[config.mk]
export PLATFORM = ihp-sg13g2
export DESIGN_NAME = ara_vcfg_unit
export DESIGN_NICKNAME = d
export VERILOG_FILES = /design/src/rtl/ara_vcfg_unit.sv
export SDC_FILE = /design/constraint.sdc
export NUM_CORES = 1
export LEC_CHECK = 0
export ABC_AREA = 0
export ABC_CLOCK_PERIOD_IN_PS = 2600
export BUFFER_PORTS_ARGS = -buffer_cell sg13g2_buf_2
export CAP_MARGIN = 20
export CORE_MARGIN = 20
export CORE_UTILIZATION = 28
export DETAILED_ROUTE_END_ITERATION = 12
export GPL_TIMING_DRIVEN = 0
export PLACE_DENSITY_LB_ADDON = 0.3
export SYNTH_ARGS = -nofsm -noshare
export SYNTH_HDL_FRONTEND = slang
export SYNTH_SLANG_ARGS = --single-unit
[constraint.sdc]
create_clock -name clk_i -period 2.6 [get_ports clk_i]
set_input_delay 0.39 -clock clk_i [delete_from_list [all_inputs] [get_ports clk_i]]
set_output_delay 0.39 -clock clk_i [all_outputs]
set_load 0.05 [all_outputs]
[src/rtl/ara_vcfg_unit.sv]
// ara_vcfg_unit: executes vsetvli / vsetivli / vsetvl and owns the architectural vl and vtype.
// Optional feature macro: ARA_VCFG_FRACT_LMUL_EN enables fractional LMUL (mf2/mf4/mf8);
// without it every fractional vlmul is rejected with vill and no fractional VLMAX shifter exists.
`default_nettype none

module ara_vcfg_unit #(
    parameter int unsigned VLEN = 4096,
    parameter int unsigned ELEN = 64,
    parameter int unsigned XLEN = 64
) (
    input  logic                    clk_i,
    input  logic                    rst_ni,
    input  logic                    req_valid_i,
    output logic                    req_ready_o,
    input  logic [31:0]             req_instr_i,
    input  logic [XLEN-1:0]         req_rs1_i,
    input  logic [XLEN-1:0]         req_rs2_i,
    output logic                    resp_valid_o,
    input  logic                    resp_ready_i,
    output logic [4:0]              resp_rd_o,
    output logic [XLEN-1:0]         resp_result_o,
    output logic                    resp_illegal_o,
    output logic [$clog2(VLEN):0]   vl_o,
    output logic [8:0]              vtype_o,
    output logic                    vcfg_update_o
);

    localparam int unsigned VLW = $clog2(VLEN) + 1;
    // Comparison width wide enough for both a full XLEN AVL and a full VLMAX.
    localparam int unsigned CW  = (XLEN > VLW) ? XLEN : VLW;

    localparam logic [6:0] OPC_VECTOR = 7'h57;
    localparam logic [2:0] F3_OPCFG   = 3'b111;
    localparam logic [2:0] LMUL_RSVD  = 3'b100;
    localparam logic [8:0] VTYPE_VILL = 9'h100;

    typedef enum logic [1:0] {
        IDLE,
        CALC,
        RESP
    } state_e;

    state_e state_q, state_d;

    logic [31:0]      instr_q;
    logic [XLEN-1:0]  rs1_q;
    logic [XLEN-1:0]  rs2_q;
    logic [VLW-1:0]   vl_q;
    logic [8:0]       vtype_q;
    logic [4:0]       respRd_q;
    logic [XLEN-1:0]  respResult_q;
    logic             respIllegal_q;
    logic             update_q;

    logic             accept;
    logic [4:0]       rdField;
    logic [4:0]       rs1Field;
    logic             isOpcfg;
    logic             isVsetvli;
    logic             isVsetivli;
    logic             isVsetvl;
    logic             legal;
    logic [7:0]       vtypeSrc;
    logic             rsvdNz;
    logic [2:0]       vsew;
    logic [2:0]       vlmul;
    logic [31:0]      sewBits;
    logic             sewTooWide;
    logic             isFract;
    logic             fractBad;
    logic             vill;
    logic [CW-1:0]    vlmaxBase;
    logic [CW-1:0]    vlmax;
    logic [CW-1:0]    avl;
    logic [CW-1:0]    minVl;
    logic [VLW-1:0]   newVl;
`ifdef ARA_VCFG_FRACT_LMUL_EN
    logic [1:0]       fractK;
`endif

    assign accept = req_valid_i && req_ready_o;

    // State register; reset abandons any instruction in flight.
    always_ff @(posedge clk_i or negedge rst_ni) begin
        if (!rst_ni) begin
            state_q <= IDLE;
        end else begin
            state_q <= state_d;
        end
    end

    // Next-state logic: accept, compute for one cycle, then hold the response until taken.
    always_comb begin
        state_d = state_q;
        unique case (state_q)
            IDLE:    if (accept) state_d = CALC;
            CALC:    state_d = RESP;
            RESP:    if (resp_ready_i) state_d = IDLE;
            default: state_d = IDLE;
        endcase
    end

    // Handshake outputs depend only on the registered state.
    always_comb begin
        req_ready_o  = (state_q == IDLE);
        resp_valid_o = (state_q == RESP);
    end

    // Capture the instruction and scalar operands when a request is accepted.
    always_ff @(posedge clk_i or negedge rst_ni) begin
        if (!rst_ni) begin
            instr_q <= '0;
            rs1_q   <= '0;
            rs2_q   <= '0;
        end else if (accept) begin
            instr_q <= req_instr_i;
            rs1_q   <= req_rs1_i;
            rs2_q   <= req_rs2_i;
        end
    end

    // Decode the registered word and check the requested vtype for legality.
    always_comb begin
        rdField    = instr_q[11:7];
        rs1Field   = instr_q[19:15];
        isOpcfg    = (instr_q[6:0] == OPC_VECTOR) && (instr_q[14:12] == F3_OPCFG);
        isVsetvli  = ~instr_q[31];
        isVsetivli = (instr_q[31:30] == 2'b11);
        isVsetvl   = (instr_q[31:25] == 7'b1000000);
        legal      = isOpcfg && (isVsetvli || isVsetivli || isVsetvl);

        if (isVsetvl) begin
            vtypeSrc = rs2_q[7:0];
            rsvdNz   = |rs2_q[XLEN-1:8];
        end else if (isVsetivli) begin
            vtypeSrc = instr_q[27:20];
            rsvdNz   = |instr_q[29:28];
        end else begin
            vtypeSrc = instr_q[27:20];
            rsvdNz   = |instr_q[30:28];
        end

        vsew       = vtypeSrc[5:3];
        vlmul      = vtypeSrc[2:0];
        sewBits    = 32'd8 << vsew;
        sewTooWide = (sewBits > ELEN);
        isFract    = vlmul[2] && (vlmul != LMUL_RSVD);
`ifdef ARA_VCFG_FRACT_LMUL_EN
        // vlmul 5/6/7 encode LMUL 1/8, 1/4, 1/2.
        fractK   = (~vlmul[1:0]) + 2'd1;
        fractBad = isFract && (sewBits > (ELEN >> fractK));
`else
        fractBad = isFract;
`endif
        vill = rsvdNz || sewTooWide || (vlmul == LMUL_RSVD) || fractBad;
    end

    // VLMAX and the new vl; the AVL is compared at full width so large rs1 values saturate.
    always_comb begin
        vlmaxBase = CW'(VLEN) >> (4'd3 + {1'b0, vsew});
        if (!vlmul[2]) begin
            vlmax = vlmaxBase << vlmul[1:0];
`ifdef ARA_VCFG_FRACT_LMUL_EN
        end else if (isFract) begin
            vlmax = vlmaxBase >> fractK;
`endif
        end else begin
            vlmax = '0;
        end

        if (isVsetivli) begin
            avl = CW'(rs1Field);
        end else if (rs1Field != 5'd0) begin
            avl = CW'(rs1_q);
        end else if (rdField != 5'd0) begin
            avl = '1;
        end else begin
            avl = CW'(vl_q);
        end

        minVl = (avl < vlmax) ? avl : vlmax;
        newVl = VLW'(minVl);
    end

    // Commit vl/vtype at the end of CALC for legal encodings only.
    always_ff @(posedge clk_i or negedge rst_ni) begin
        if (!rst_ni) begin
            vl_q    <= '0;
            vtype_q <= VTYPE_VILL;
        end else if ((state_q == CALC) && legal) begin
            if (vill) begin
                vl_q    <= '0;
                vtype_q <= VTYPE_VILL;
            end else begin
                vl_q    <= newVl;
                vtype_q <= {1'b0, vtypeSrc};
            end
        end
    end

    // Build the response at the end of CALC and hold it through backpressure.
    always_ff @(posedge clk_i or negedge rst_ni) begin
        if (!rst_ni) begin
            respRd_q      <= '0;
            respResult_q  <= '0;
            respIllegal_q <= 1'b0;
        end else if (state_q == CALC) begin
            respRd_q      <= rdField;
            respIllegal_q <= ~legal;
            respResult_q  <= (legal && !vill) ? XLEN'(newVl) : '0;
        end
    end

    // Single-cycle update strobe for the dispatcher, high in the first RESP cycle.
    always_ff @(posedge clk_i or negedge rst_ni) begin
        if (!rst_ni) begin
            update_q <= 1'b0;
        end else begin
            update_q <= (state_q == CALC) && legal;
        end
    end

    assign resp_rd_o      = respRd_q;
    assign resp_result_o  = respResult_q;
    assign resp_illegal_o = respIllegal_q;
    assign vl_o           = vl_q;
    assign vtype_o        = vtype_q;
    assign vcfg_update_o  = update_q;

endmodule

`default_nettype wire
==> results of run 1 <==
[where the power goes]
group | total, W | internal (W) | switching [W]
sequential | 0.00641 | 0.00596 | 0.000448
combinational | 0.00299 | 0.00155 | 0.00144
clock | 0.00268 | 0.00175 | 0.000922
[layer usage]
layer,up-vias,track usage,routed length [um]
Metal1,3613,-,-
Metal2,3194,0.144,20300
Metal3,68,0.121,21500
Metal4,0,0,407
Metal5,-,0,0
[logic make-up (layout without fill, tap and decap cells)]
group | count (synthesis) | count (layout) | synth area share
buf+inv | 139 | 450 | 0.0581
flops | 202 | 202 | 0.581
other cells | 1 | 53 | 0.000426
simple gates | 197 | 197 | 0.109
mux | 185 | 185 | 0.199
compound gates | 74 | 74 | 0.0467
xor+xnor | 6 | 6 | 0.00512
[Yosys cell counts (2+ instances only)]
cell	n	area (um^2)
nand2b_1	14	127
buf_1	87	631
inv_1	40	218
and3_1	6	76.2
xnor2_1	6	87.1
nand4_1	12	131
a21o_1	5	63.5
a21oi_1	12	109
o21ai_1	31	281
dfrbpq_1	202	9900
nand3b_1	7	88.9
or4_1	3	43.5
or2_1	2	18.1
or3_1	4	50.8
buf_4	3	43.5
buf_2	8	72.6
a221oi_1	15	218
nor2_1	14	102
nand3_1	8	72.6
nor4_1	31	337
nor3_1	11	99.8
nor3_2	2	32.7
nor2b_1	14	127
mux4_1	2	76.2
a22oi_1	10	108
nand2_1	56	406
and2_1	9	81.6
mux2_1	183	3320
[sequential cells by signal, summed over array words and instances, names as in the netlist]
name and flops:
rs2_q 64, instr_q 32, vtype_o 7, resp_rd_o 5
resp_result_o 13, vcfg_update_o 1, vl_o 13, resp_illegal_o 1
rs1_q 64, state_q 2
[through the flow]
| stage | area, um^2 | hold slack (ns) |
|---|---|---|
| global placement | 19300 | 0.274 |
| finish | 21300 | 0.272 |
| detailed placement | 19800 | 0.277 |
| global route | 21300 | 0.239 |
| floorplan | 17400 | 0.297 |
| CTS | 21200 | 0.244 |
[what timing repair did]
action	CTS	global route
gates resized for setup	0	7
setup buffers	0	4
endpoints found under the hold margin	0	0
endpoints found under the setup margin	0	12
[path summary, 6_finish.rpt]
check                                       from               end  cells after the start
worst max-delay path                  instr_q[9]           vl_o[0]                     15
worst min-delay path             req_instr_i[26]       instr_q[26]                      2
worst max register to register        instr_q[9]           vl_o[0]                     15
worst min register to register  resp_result_o[3]  resp_result_o[3]                      2
max in group asynchronous                 rst_ni         rs1_q[37]                      5
min in group asynchronous                 rst_ni        vtype_o[1]                      2
[area by class of cell]
class / count / area share
inverters: 40 / 0.0102
repair buffers: 277 / 0.112
multi-input cells: 462 / 0.290
flip-flops and latches: 202 / 0.466
plain buffers: 99 / 0.0363
tie cells: 53 / 0.0181
clock buffers: 34 / 0.0674
==> metrics.md, run 1 <==
| Metric | Value |
|---|---|
| Avg Inst Size Synth | 21.2 um^2 |
| RSZ-0062 raised after global routing | false |
| Buf+Inv Stages, Crit Path | 5 |
| Final WL | roughly 42 mm |
| Antenna violations before repair | 0 |
| DRT Pass-1 Iters | 4 |
| Critical path type | register to register |
| Slowest CP cell | or4_1 |
| Tapcells | 0 |
| Finished Core Util | 0.357 |
| Clock tree buffer depth | 3 |
| Crit-path cells | or4_1, nor4_2, buf_2, buf_2, nand2b_1, a22oi_1, and3_1, o21ai_1, a221oi_1, o21ai_1, buf_4, nand2b_2, buf_8, buf_2, o21ai_1 |
| Drt first-iter violations | between 200 and 250 |
| Peak VDD IR | between 6 and 7 mV |
| Post-DR wirelength/cell | around 36 um |
| Total grt overflow | 0 |
| Synth Register Bits | ~200 |
| PortBufs | between 200 and 250 |
| Sequential share of the synthesized area | 0.581 |
| Die area | between 0.08 and 0.09 mm^2 |
| Vias/cell | 5.89 |
| Cell Rows | 64 |
| WP data arrival | 2.51 ns |
| Vias in the first global route | between 7000 and 8000 |
| Cts bufs inserted | 31 |
| Htree depth | 2 |
| Synthesized area | 0.0170 mm^2 |
| # clock sinks | 202 |
| Total track usage | 0.0660 |
| Cts hold-fix bufs | 0 |
| Layout area overhead | 24.8% |
| Slowest cell delay on critical path | 0.27 ns |
| Maximum capacitance violations | 0 |
| Die Y | roughly 290 um |
| ANT nets after route | 0 |
| Worst Max-Slew Pin Slew | roughly 0.32 ns |
| DRC violations left | 0 |
| Period Utilization, post-route | 0.900 |
| Finished Layout Cells | approximately 1200 |
| Gpl congestion | 0.542 |
| Cell variety after synth | 35 |
| FMAX | about 430 MHz |
| HP Class | input pin to register |
| Placed instance count | between 1000 and 1500 |
| Fin. Hold Viols | 0 |
| Core Area | 0.0596 mm^2 |
| Startpoint Class | register |
| Num ports | around 260 |
| DIE WIDTH | 287 um |
| Most common cell after layout, fill and taps aside | buf_2 |
| Max-fanout violation count | 0 |
| Total chip power | between 0.01 and 0.015 W |
| Lkg Pwr | around 2500 nW |
| Top FF cell, synth | dfrbpq_1 |
| First-pass GRT wire length | 59.9 mm |
| Register Area | between 0.009 and 0.01 mm^2 |
| Clock Pin Slew Worst Setup and Hold Paths | approximately 0.030 ns |
| Syn. warnings | 1 |
| Share of cells above drive strength 1 | 0.226 |
| Footprint of the multi-input gates | 0.00616 mm^2 |
| Clk root buf | buf_8 |
| Crit path max fanout | 8 |
| Worst-skew pair later-pin latency | around 0.30 ns |
| Synthesized instance count | about 800 |
| # nets final | 1330 |
| HPWL after DPL | around 35 mm |
| DR vias | 6875 |
| Fillers | about 3800 |
| Slack of the critical path | about 0.26 ns |
| Worst Setup End Kind | register |
| # setup viols final | 0 |
| Largest delay share family, worst path | simple AND/OR/NAND/NOR gates |
| Reg-to-reg slack, setup | approximately 0.26 ns |
| Max Slew Vio Count | 0 |
| Min cycle time layout | ~2.3 ns |
| CTS tree | built |
| Status | completed |
| Ant diodes | 0 |
| Commonest cells after routing, fill and taps aside | 217 x buf_2, 202 x dfrbpq_1, 183 x mux2_1 |
| Starting Density | 0.286 |
| Fin Clk Skew | around 0.012 ns |
| CP Data Required Time | around 2.8 ns |
| Rel. slew slack | 0.873 |
| Setup TNS | 0 ns |
| Power per Cell Area | ~570 mW/mm^2 |
| Dpl ws | 0.0584 ns |
| Pin count of the biggest net entering global routing | 9 |
(Power assumes the default switching activity.)
==> run 2, diff against run 1 <==
ABC_CLOCK_PERIOD_IN_PS = 2500   (was 2600)
GPL_TIMING_DRIVEN = default   (was 0)
clock period = 2.5 ns   (was 2.6 ns; I/O delays follow)
==> run 2 against run 1 <==
Wire length is 8.2% lower. Largest power group unchanged. Clock-buffer cell count stayed put. Setup slack worse by 0.031 ns. Register-to-register slack worse by 0.03 ns. Critical endpoint is now vl_o[6]. Clock power is 4% higher. First-iteration DRC count is 20% lower. Sequential cell count stayed put. Clock skew is 0.0043 ns lower. Via count is 7.0% lower. Design area is 3.2% lower.
==> metrics.md, run 2 (synthesis gave the netlist of run 1 again) <==
| Metric | Value |
|---|---|
| Post-route cell area | between 0.02 and 0.025 mm^2 |
| Maximum capacitance violations | 0 |
| DR top layer | Metal4 |
| Post-CTS Setup Repair Bufs | 0 |
| Clk root buf | buf_8 |
| Metal3 wire length | around 20 mm |
| DRT Pass-1 Iters | 4 |
| DR WL Metal4 | between 200 and 250 um |
| ANT nets after route | 0 |
| Starting Density | 0.286 |
| Ant diodes | 0 |
| Largest regs | rs1_q: 64 flops, rs2_q: 64 flops, instr_q: 32 flops |
| RSZ-0062 raised after global routing | false |
| # setup viols final | 0 |
| Clk network pwr share | 0.225 |
| Total track usage | 0.0610 |
| Post-DR wirelength/cell | approximately 36 um |
| Critical R2R Capture | vl_o[6] |
| Total grt overflow | 0 |
| DRC violations left | 0 |
| R2R depth | 11 |
| P_int | 0.00955 W |
| Power per Cell Area | about 600 mW/mm^2 |
| Logic gate share of total power | 0.227 |
| Drt first-iter violations | slightly below 200 |
| Slowest CP cell | nor4_2 |
| FMAX | approximately 440 MHz |
| Clock Pin Slew Worst Setup and Hold Paths | 0.03 ns |
| Status | completed |
| Peak VDD IR | around 13 mV |
| Critical path type | register to register |
| Crit-path cells | or4_1, nor4_2, buf_1, a221oi_1, xnor2_1, nor3_2, nand4_1, o21ai_1, buf_1, mux2_1, o21ai_1 |
| Htree depth | 2 |
| Origin of the worst min-delay path | req_instr_i[27] |
| Final WL | a little under 40 mm |
| Vias in the first global route | approximately 7400 |
| Most common cell after layout, fill and taps aside | buf_2 |
| Crit path max fanout | 8 |
| Sequential power share | 0.547 |
| Startpoint Class | register |
| Setup TNS | 0 ns |
| DR vias | approximately 6400 |
| Sw Ratio | 0.227 |
| Post-cts resize count | 0 |
| Fin. Hold Viols | 0 |
| Gpl congestion | between 0.5 and 0.6 |
| Hold depth | 2 |
| First-pass GRT wire length | 56.0 mm |
| Period Utilization, post-route | 0.909 |
| Lkg Pwr | between 2000 and 3000 nW |
| Routed Metal2 length | 18.4 mm |
| PortBufs | around 210 |
| Tapcells | 0 |
| HP Class | input pin to register |
| Min cycle time layout | roughly 2.3 ns |
| Core Area | about 0.060 mm^2 |
| Post-DP Area | roughly 0.019 mm^2 |
| CP Data Required Time | around 2.7 ns |
| Worst-skew pair later-pin latency | 0.30 ns |
| Die area | just over 0.08 mm^2 |
| Hold Path End | instr_q[27] |
| Layout area overhead | 20.8% |
| Vias/cell | between 5 and 6 |
| Worst R2R Start | instr_q[9] |
| Antenna violations before repair | 0 |
| # clock sinks | a little over 200 |
| Cell Rows | 64 |
| Share of cells above drive strength 1 | 0.229 |
| Commonest cells after routing, fill and taps aside | 207 x buf_2, 202 x dfrbpq_1, 183 x mux2_1 |
| Worst Setup End Kind | register |
| Clock tree buffer depth | 3 |
| Max-fanout violation count | 0 |
| Worst Max-Slew Pin Slew | about 0.40 ns |
| Reg-to-reg slack, setup | around 0.23 ns |
| Cts hold-fix bufs | 0 |
| Pin count of the biggest net entering global routing | 9 |
| # nets final | 1247 |
| HPWL after DPL | 31.6 mm |
| Max Slew Vio Count | 0 |
| Slowest cell delay on critical path | between 0.3 and 0.4 ns |
| Fin Clk Skew | between 0.007 and 0.008 ns |
| Cts bufs inserted | 31 |
| WP data arrival | approximately 2.4 ns |
| DIE WIDTH | around 290 um |
| Rel. slew slack | 0.840 |
| Num ports | roughly 260 |
| CTS tree | built |
| Psw | 0.00280 W |
| Die Y | 287 um |
-- run 2: cell count changes in the layout (fill, tap and decap cells not counted), moves of 2 or more --
cell,change
nor4_2,-2
nor4_1,+2
buf_4,-2
buf_1,-70
buf_2,-10
-- run 2: critical path: cells and delay by family (launching register included) --
kind / cells / cell delay (ns)
muxes: 1 / 0.22
buffers and inverters: 2 / 0.45
xor gates and xnor gates: 1 / 0.14
and+or+nand+nor: 4 / 0.80
DFF: 1 / 0.19
AOI/OAI and AO/OA: 3 / 0.34
-- run 2: metal layers --
| metal | vias to the layer above | global-route usage |
|---|---|---|
| Metal1 | 3456 | - |
| Metal5 | - | 0 |
| Metal3 | 30 | 0.115 |
| Metal2 | 2906 | 0.130 |
| Metal4 | 0 | 0 |
-- run 2: power by group through the flow --
stage	registers (W)	clock network [W]	logic, W
3_5_place_dp	0.00680	0	0.00281
3_3_place_gp	0.00680	0	0.00281
4_1_cts	0.00677	0.00282	0.00282
6_report	0.00676	0.00278	0.00281
2_1_floorplan	0.00660	0	0.00227
5_1_grt	0.00688	0.00294	0.00308
-- run 2: worst max-delay path by stage --
stage                     start  endpoint  slack [ns]
floorplan           instr_q[27]   vl_o[0]        0.66
global placement    instr_q[19]   vl_o[7]        0.30
detailed placement   instr_q[9]   vl_o[6]        0.25
CTS                  instr_q[9]   vl_o[6]        0.23
global route         instr_q[9]   vl_o[6]        0.02
finish               instr_q[9]   vl_o[6]        0.23
-- run 2: final cells by class --
class                      instances  area, um^2
fill                            3777       39000
sequential                       202        9900
multi-input combinational        462        6130
timing repair buffer             293        2510
clock buffer                      34        1430
tie                               53         385
inverter                          40         218
-- run 2: through the flow --
stage	hold slack [ns]	util	instances	total power [W]	setup slack, ns
after floorplan	0.297	-	856	0.00887	0.656
after global placement	0.278	0.321	1050	0.00961	0.297
after detailed placement	0.281	0.321	1050	0.00961	0.250
after CTS	0.226	0.345	1084	0.0124	0.233
after global routing	0.222	0.345	1084	0.0129	0.0150
final	0.258	0.345	1084	0.0123	0.229
==> run 3, diff against run 2 <==
GPL_TIMING_DRIVEN = 0   (was default)
==> run 3 against run 2 <==
Critical path depth up 4. Sequential cell count unchanged. Utilization up 1.2 points. Design area up 3.5%. Clock skew up 0.0048 ns.
==> metrics.md, run 3 (synthesis gave the netlist of run 1 again) <==
| Metric | Value |
|---|---|
| Rel. slew slack | 0.873 |
| Cts bufs inserted | 31 |
| Worst Setup End Kind | register |
| Largest regs | rs1_q: 64 flops, rs2_q: 64 flops, instr_q: 32 flops |
| HP Class | input pin to register |
| Final WL | ~42 mm |
| DR vias | about 6900 |
| Fin Clk Skew | about 0.012 ns |
| Crit path max fanout | 8 |
| ANT nets after route | 0 |
| Slowest cell delay on critical path | between 0.2 and 0.3 ns |
| Min cycle time layout | roughly 2.3 ns |
| P_int | a little under 0.01 W |
| Antenna violations before repair | 0 |
| DRC violations left | 0 |
| Most common cell after layout, fill and taps aside | buf_2 |
| Slowest CP cell | or4_1 |
| DR WL Metal4 | about 360 um |
| Htree depth | 2 |
| Clk root buf | buf_8 |
| DRT Pass-1 Iters | 4 |
| Largest delay share family, worst path | buffers and inverters |
| Crit-path cells | or4_1, nor3_2, buf_2, buf_2, buf_2, a21oi_1, o21ai_1, o21ai_1, a221oi_1, o21ai_1, buf_4, nand2b_2, buf_8, buf_2, o21ai_1 |
| Total grt overflow | 0 |
| Routed Metal2 length | slightly above 20 mm |
| Die area | 0.0821 mm^2 |
| PortBufs | around 200 |
| Vias in the first global route | 7605 |
| Peak VDD IR | ~6.9 mV |
| WP data arrival | between 2 and 3 ns |
| Max Slew Vio Count | 0 |
| Buf+Inv Stages, Crit Path | 6 |
| Total track usage | 0.0660 |
| Sequential power share | 0.530 |
| Core Area | a little under 0.06 mm^2 |
| Post-route cell area | approximately 0.021 mm^2 |
| Fin. Hold Viols | 0 |
| Worst Max-Slew Pin Slew | 0.318 ns |
| Gpl congestion | approximately 0.54 |
| Share of cells above drive strength 1 | 0.227 |
| Die Y | around 290 um |
| CP Data Required Time | 2.67 ns |
| Psw | just under 0.003 W |
| HPWL after DPL | 34.8 mm |
| Maximum capacitance violations | 0 |
| Placed instance count | around 1100 |
| Startpoint Class | register |
| Period Utilization, post-route | 0.938 |
| Num ports | between 200 and 300 |
| Ant diodes | 0 |
| FMAX | between 400 and 500 MHz |
| Clock Pin Slew Worst Setup and Hold Paths | approximately 0.030 ns |
| DIE WIDTH | ~290 um |
| Max-fanout violation count | 0 |
| # nets final | 1334 |
| Post-DR wirelength/cell | around 36 um |
| Vias/cell | 5.91 |
| Logic gate share of total power | 0.248 |
| Clock tree buffer depth | 3 |
| Layout area overhead | 25.0% |
| CTS tree | built |
| Metal3 wire length | 21.6 mm |
| Tapcells | 0 |
| Lkg Pwr | around 2500 nW |
| Pin count of the biggest net entering global routing | 9 |
| DR top layer | Metal4 |
| Cell Rows | between 60 and 70 |
| Commonest cells after routing, fill and taps aside | 218 x buf_2, 202 x dfrbpq_1, 183 x mux2_1 |
| Post-DP Area | approximately 0.020 mm^2 |
| Drt first-iter violations | roughly 240 |
| First-pass GRT wire length | around 60 mm |
| # setup viols final | 0 |
| Clk network pwr share | 0.221 |
| Status | completed |
| Finished Layout Cells | 1171 |
| Worst-skew pair later-pin latency | around 0.31 ns |
| Starting Density | 0.286 |
| Sw Ratio | 0.233 |
| # clock sinks | just over 200 |
| Power per Cell Area | about 590 mW/mm^2 |
| Cts hold-fix bufs | 0 |
| Critical path type | register to register |
run 3: changes by cell type in the layout (fill, tap and decap cells not counted):
cell and change:
buf_1 +72, buf_2 +11, buf_4 +3, buf_8 +1
nand2_1 -1, nand2_2 +1, nor4_1 -2, nor4_2 +2
run 3: per-layer routing:
metal | up-vias | track usage
Metal1 | 3620 | -
Metal4 | 0 | 0
Metal5 | - | 0
Metal2 | 3238 | 0.144
Metal3 | 66 | 0.121
run 3: area by class of cell:
type | instances | area, um^2
buffer | 99 | 771
clock buffer | 34 | 1430
inverter | 40 | 218
tie | 53 | 385
multi-input combinational | 462 | 6160
sequential | 202 | 9900
fill | 3760 | 38300
timing repair buffer | 281 | 2430
run 3: power groups by stage:
stage	Sequential, W	Combinational, W	Clock (W)
floorplan	0.00660	0.00227	0
global placement	0.00673	0.00296	0
detailed placement	0.00671	0.00309	0
CTS	0.00667	0.00311	0.00281
global route	0.00677	0.00341	0.00293
finish	0.00666	0.00312	0.00278
run 3: path summary, 6_finish.rpt:
| kind | startpoint | slack, ns | depth (start not counted) | end |
|---|---|---|---|---|
| worst max-delay path | instr_q[26] | 0.15 | 15 | vl_o[0] |
| worst min-delay path | req_instr_i[26] | 0.26 | 2 | instr_q[26] |
| worst max register to register | instr_q[26] | 0.15 | 15 | vl_o[0] |
| worst min register to register | resp_result_o[3] | 0.29 | 2 | resp_result_o[3] |
| max in group asynchronous | rst_ni | 1.20 | 5 | rs1_q[37] |
| min in group asynchronous | rst_ni | 0.54 | 2 | vtype_o[1] |
run 3: metrics by stage:
step | hold slack (ns) | TNS (ns) | util | power, W | worst slack, ns
2_1_floorplan | 0.297 | 0 | - | 0.00887 | 0.656
3_3_place_gp | 0.274 | -115.90 | 0.323 | 0.00969 | -0.720
3_5_place_dp | 0.277 | -0.187 | 0.332 | 0.00979 | -0.0416
4_1_cts | 0.229 | 0 | 0.356 | 0.0126 | 0.0203
5_1_grt | 0.224 | -0.00324 | 0.357 | 0.0131 | -0.00324
6_report | 0.257 | 0 | 0.357 | 0.0126 | 0.155
run 3: worst reg2reg max path, stage delays in order (launching register included):
cell and delay, ns:
dfrbpq_1 0.21, or4_1 0.27, nor3_2 0.08, buf_2 0.16
buf_2 0.12, buf_2 0.14, a21oi_1 0.11, o21ai_1 0.19
o21ai_1 0.12, a221oi_1 0.15, o21ai_1 0.08, buf_4 0.11
nand2b_2 0.15, buf_8 0.10, buf_2 0.11, o21ai_1 0.11
run 3: repair_timing:
item	in CTS	in global routing
resized for setup	2	7
endpoints found under the setup margin	8	12
pin swaps	0	4
setup buffers	0	8
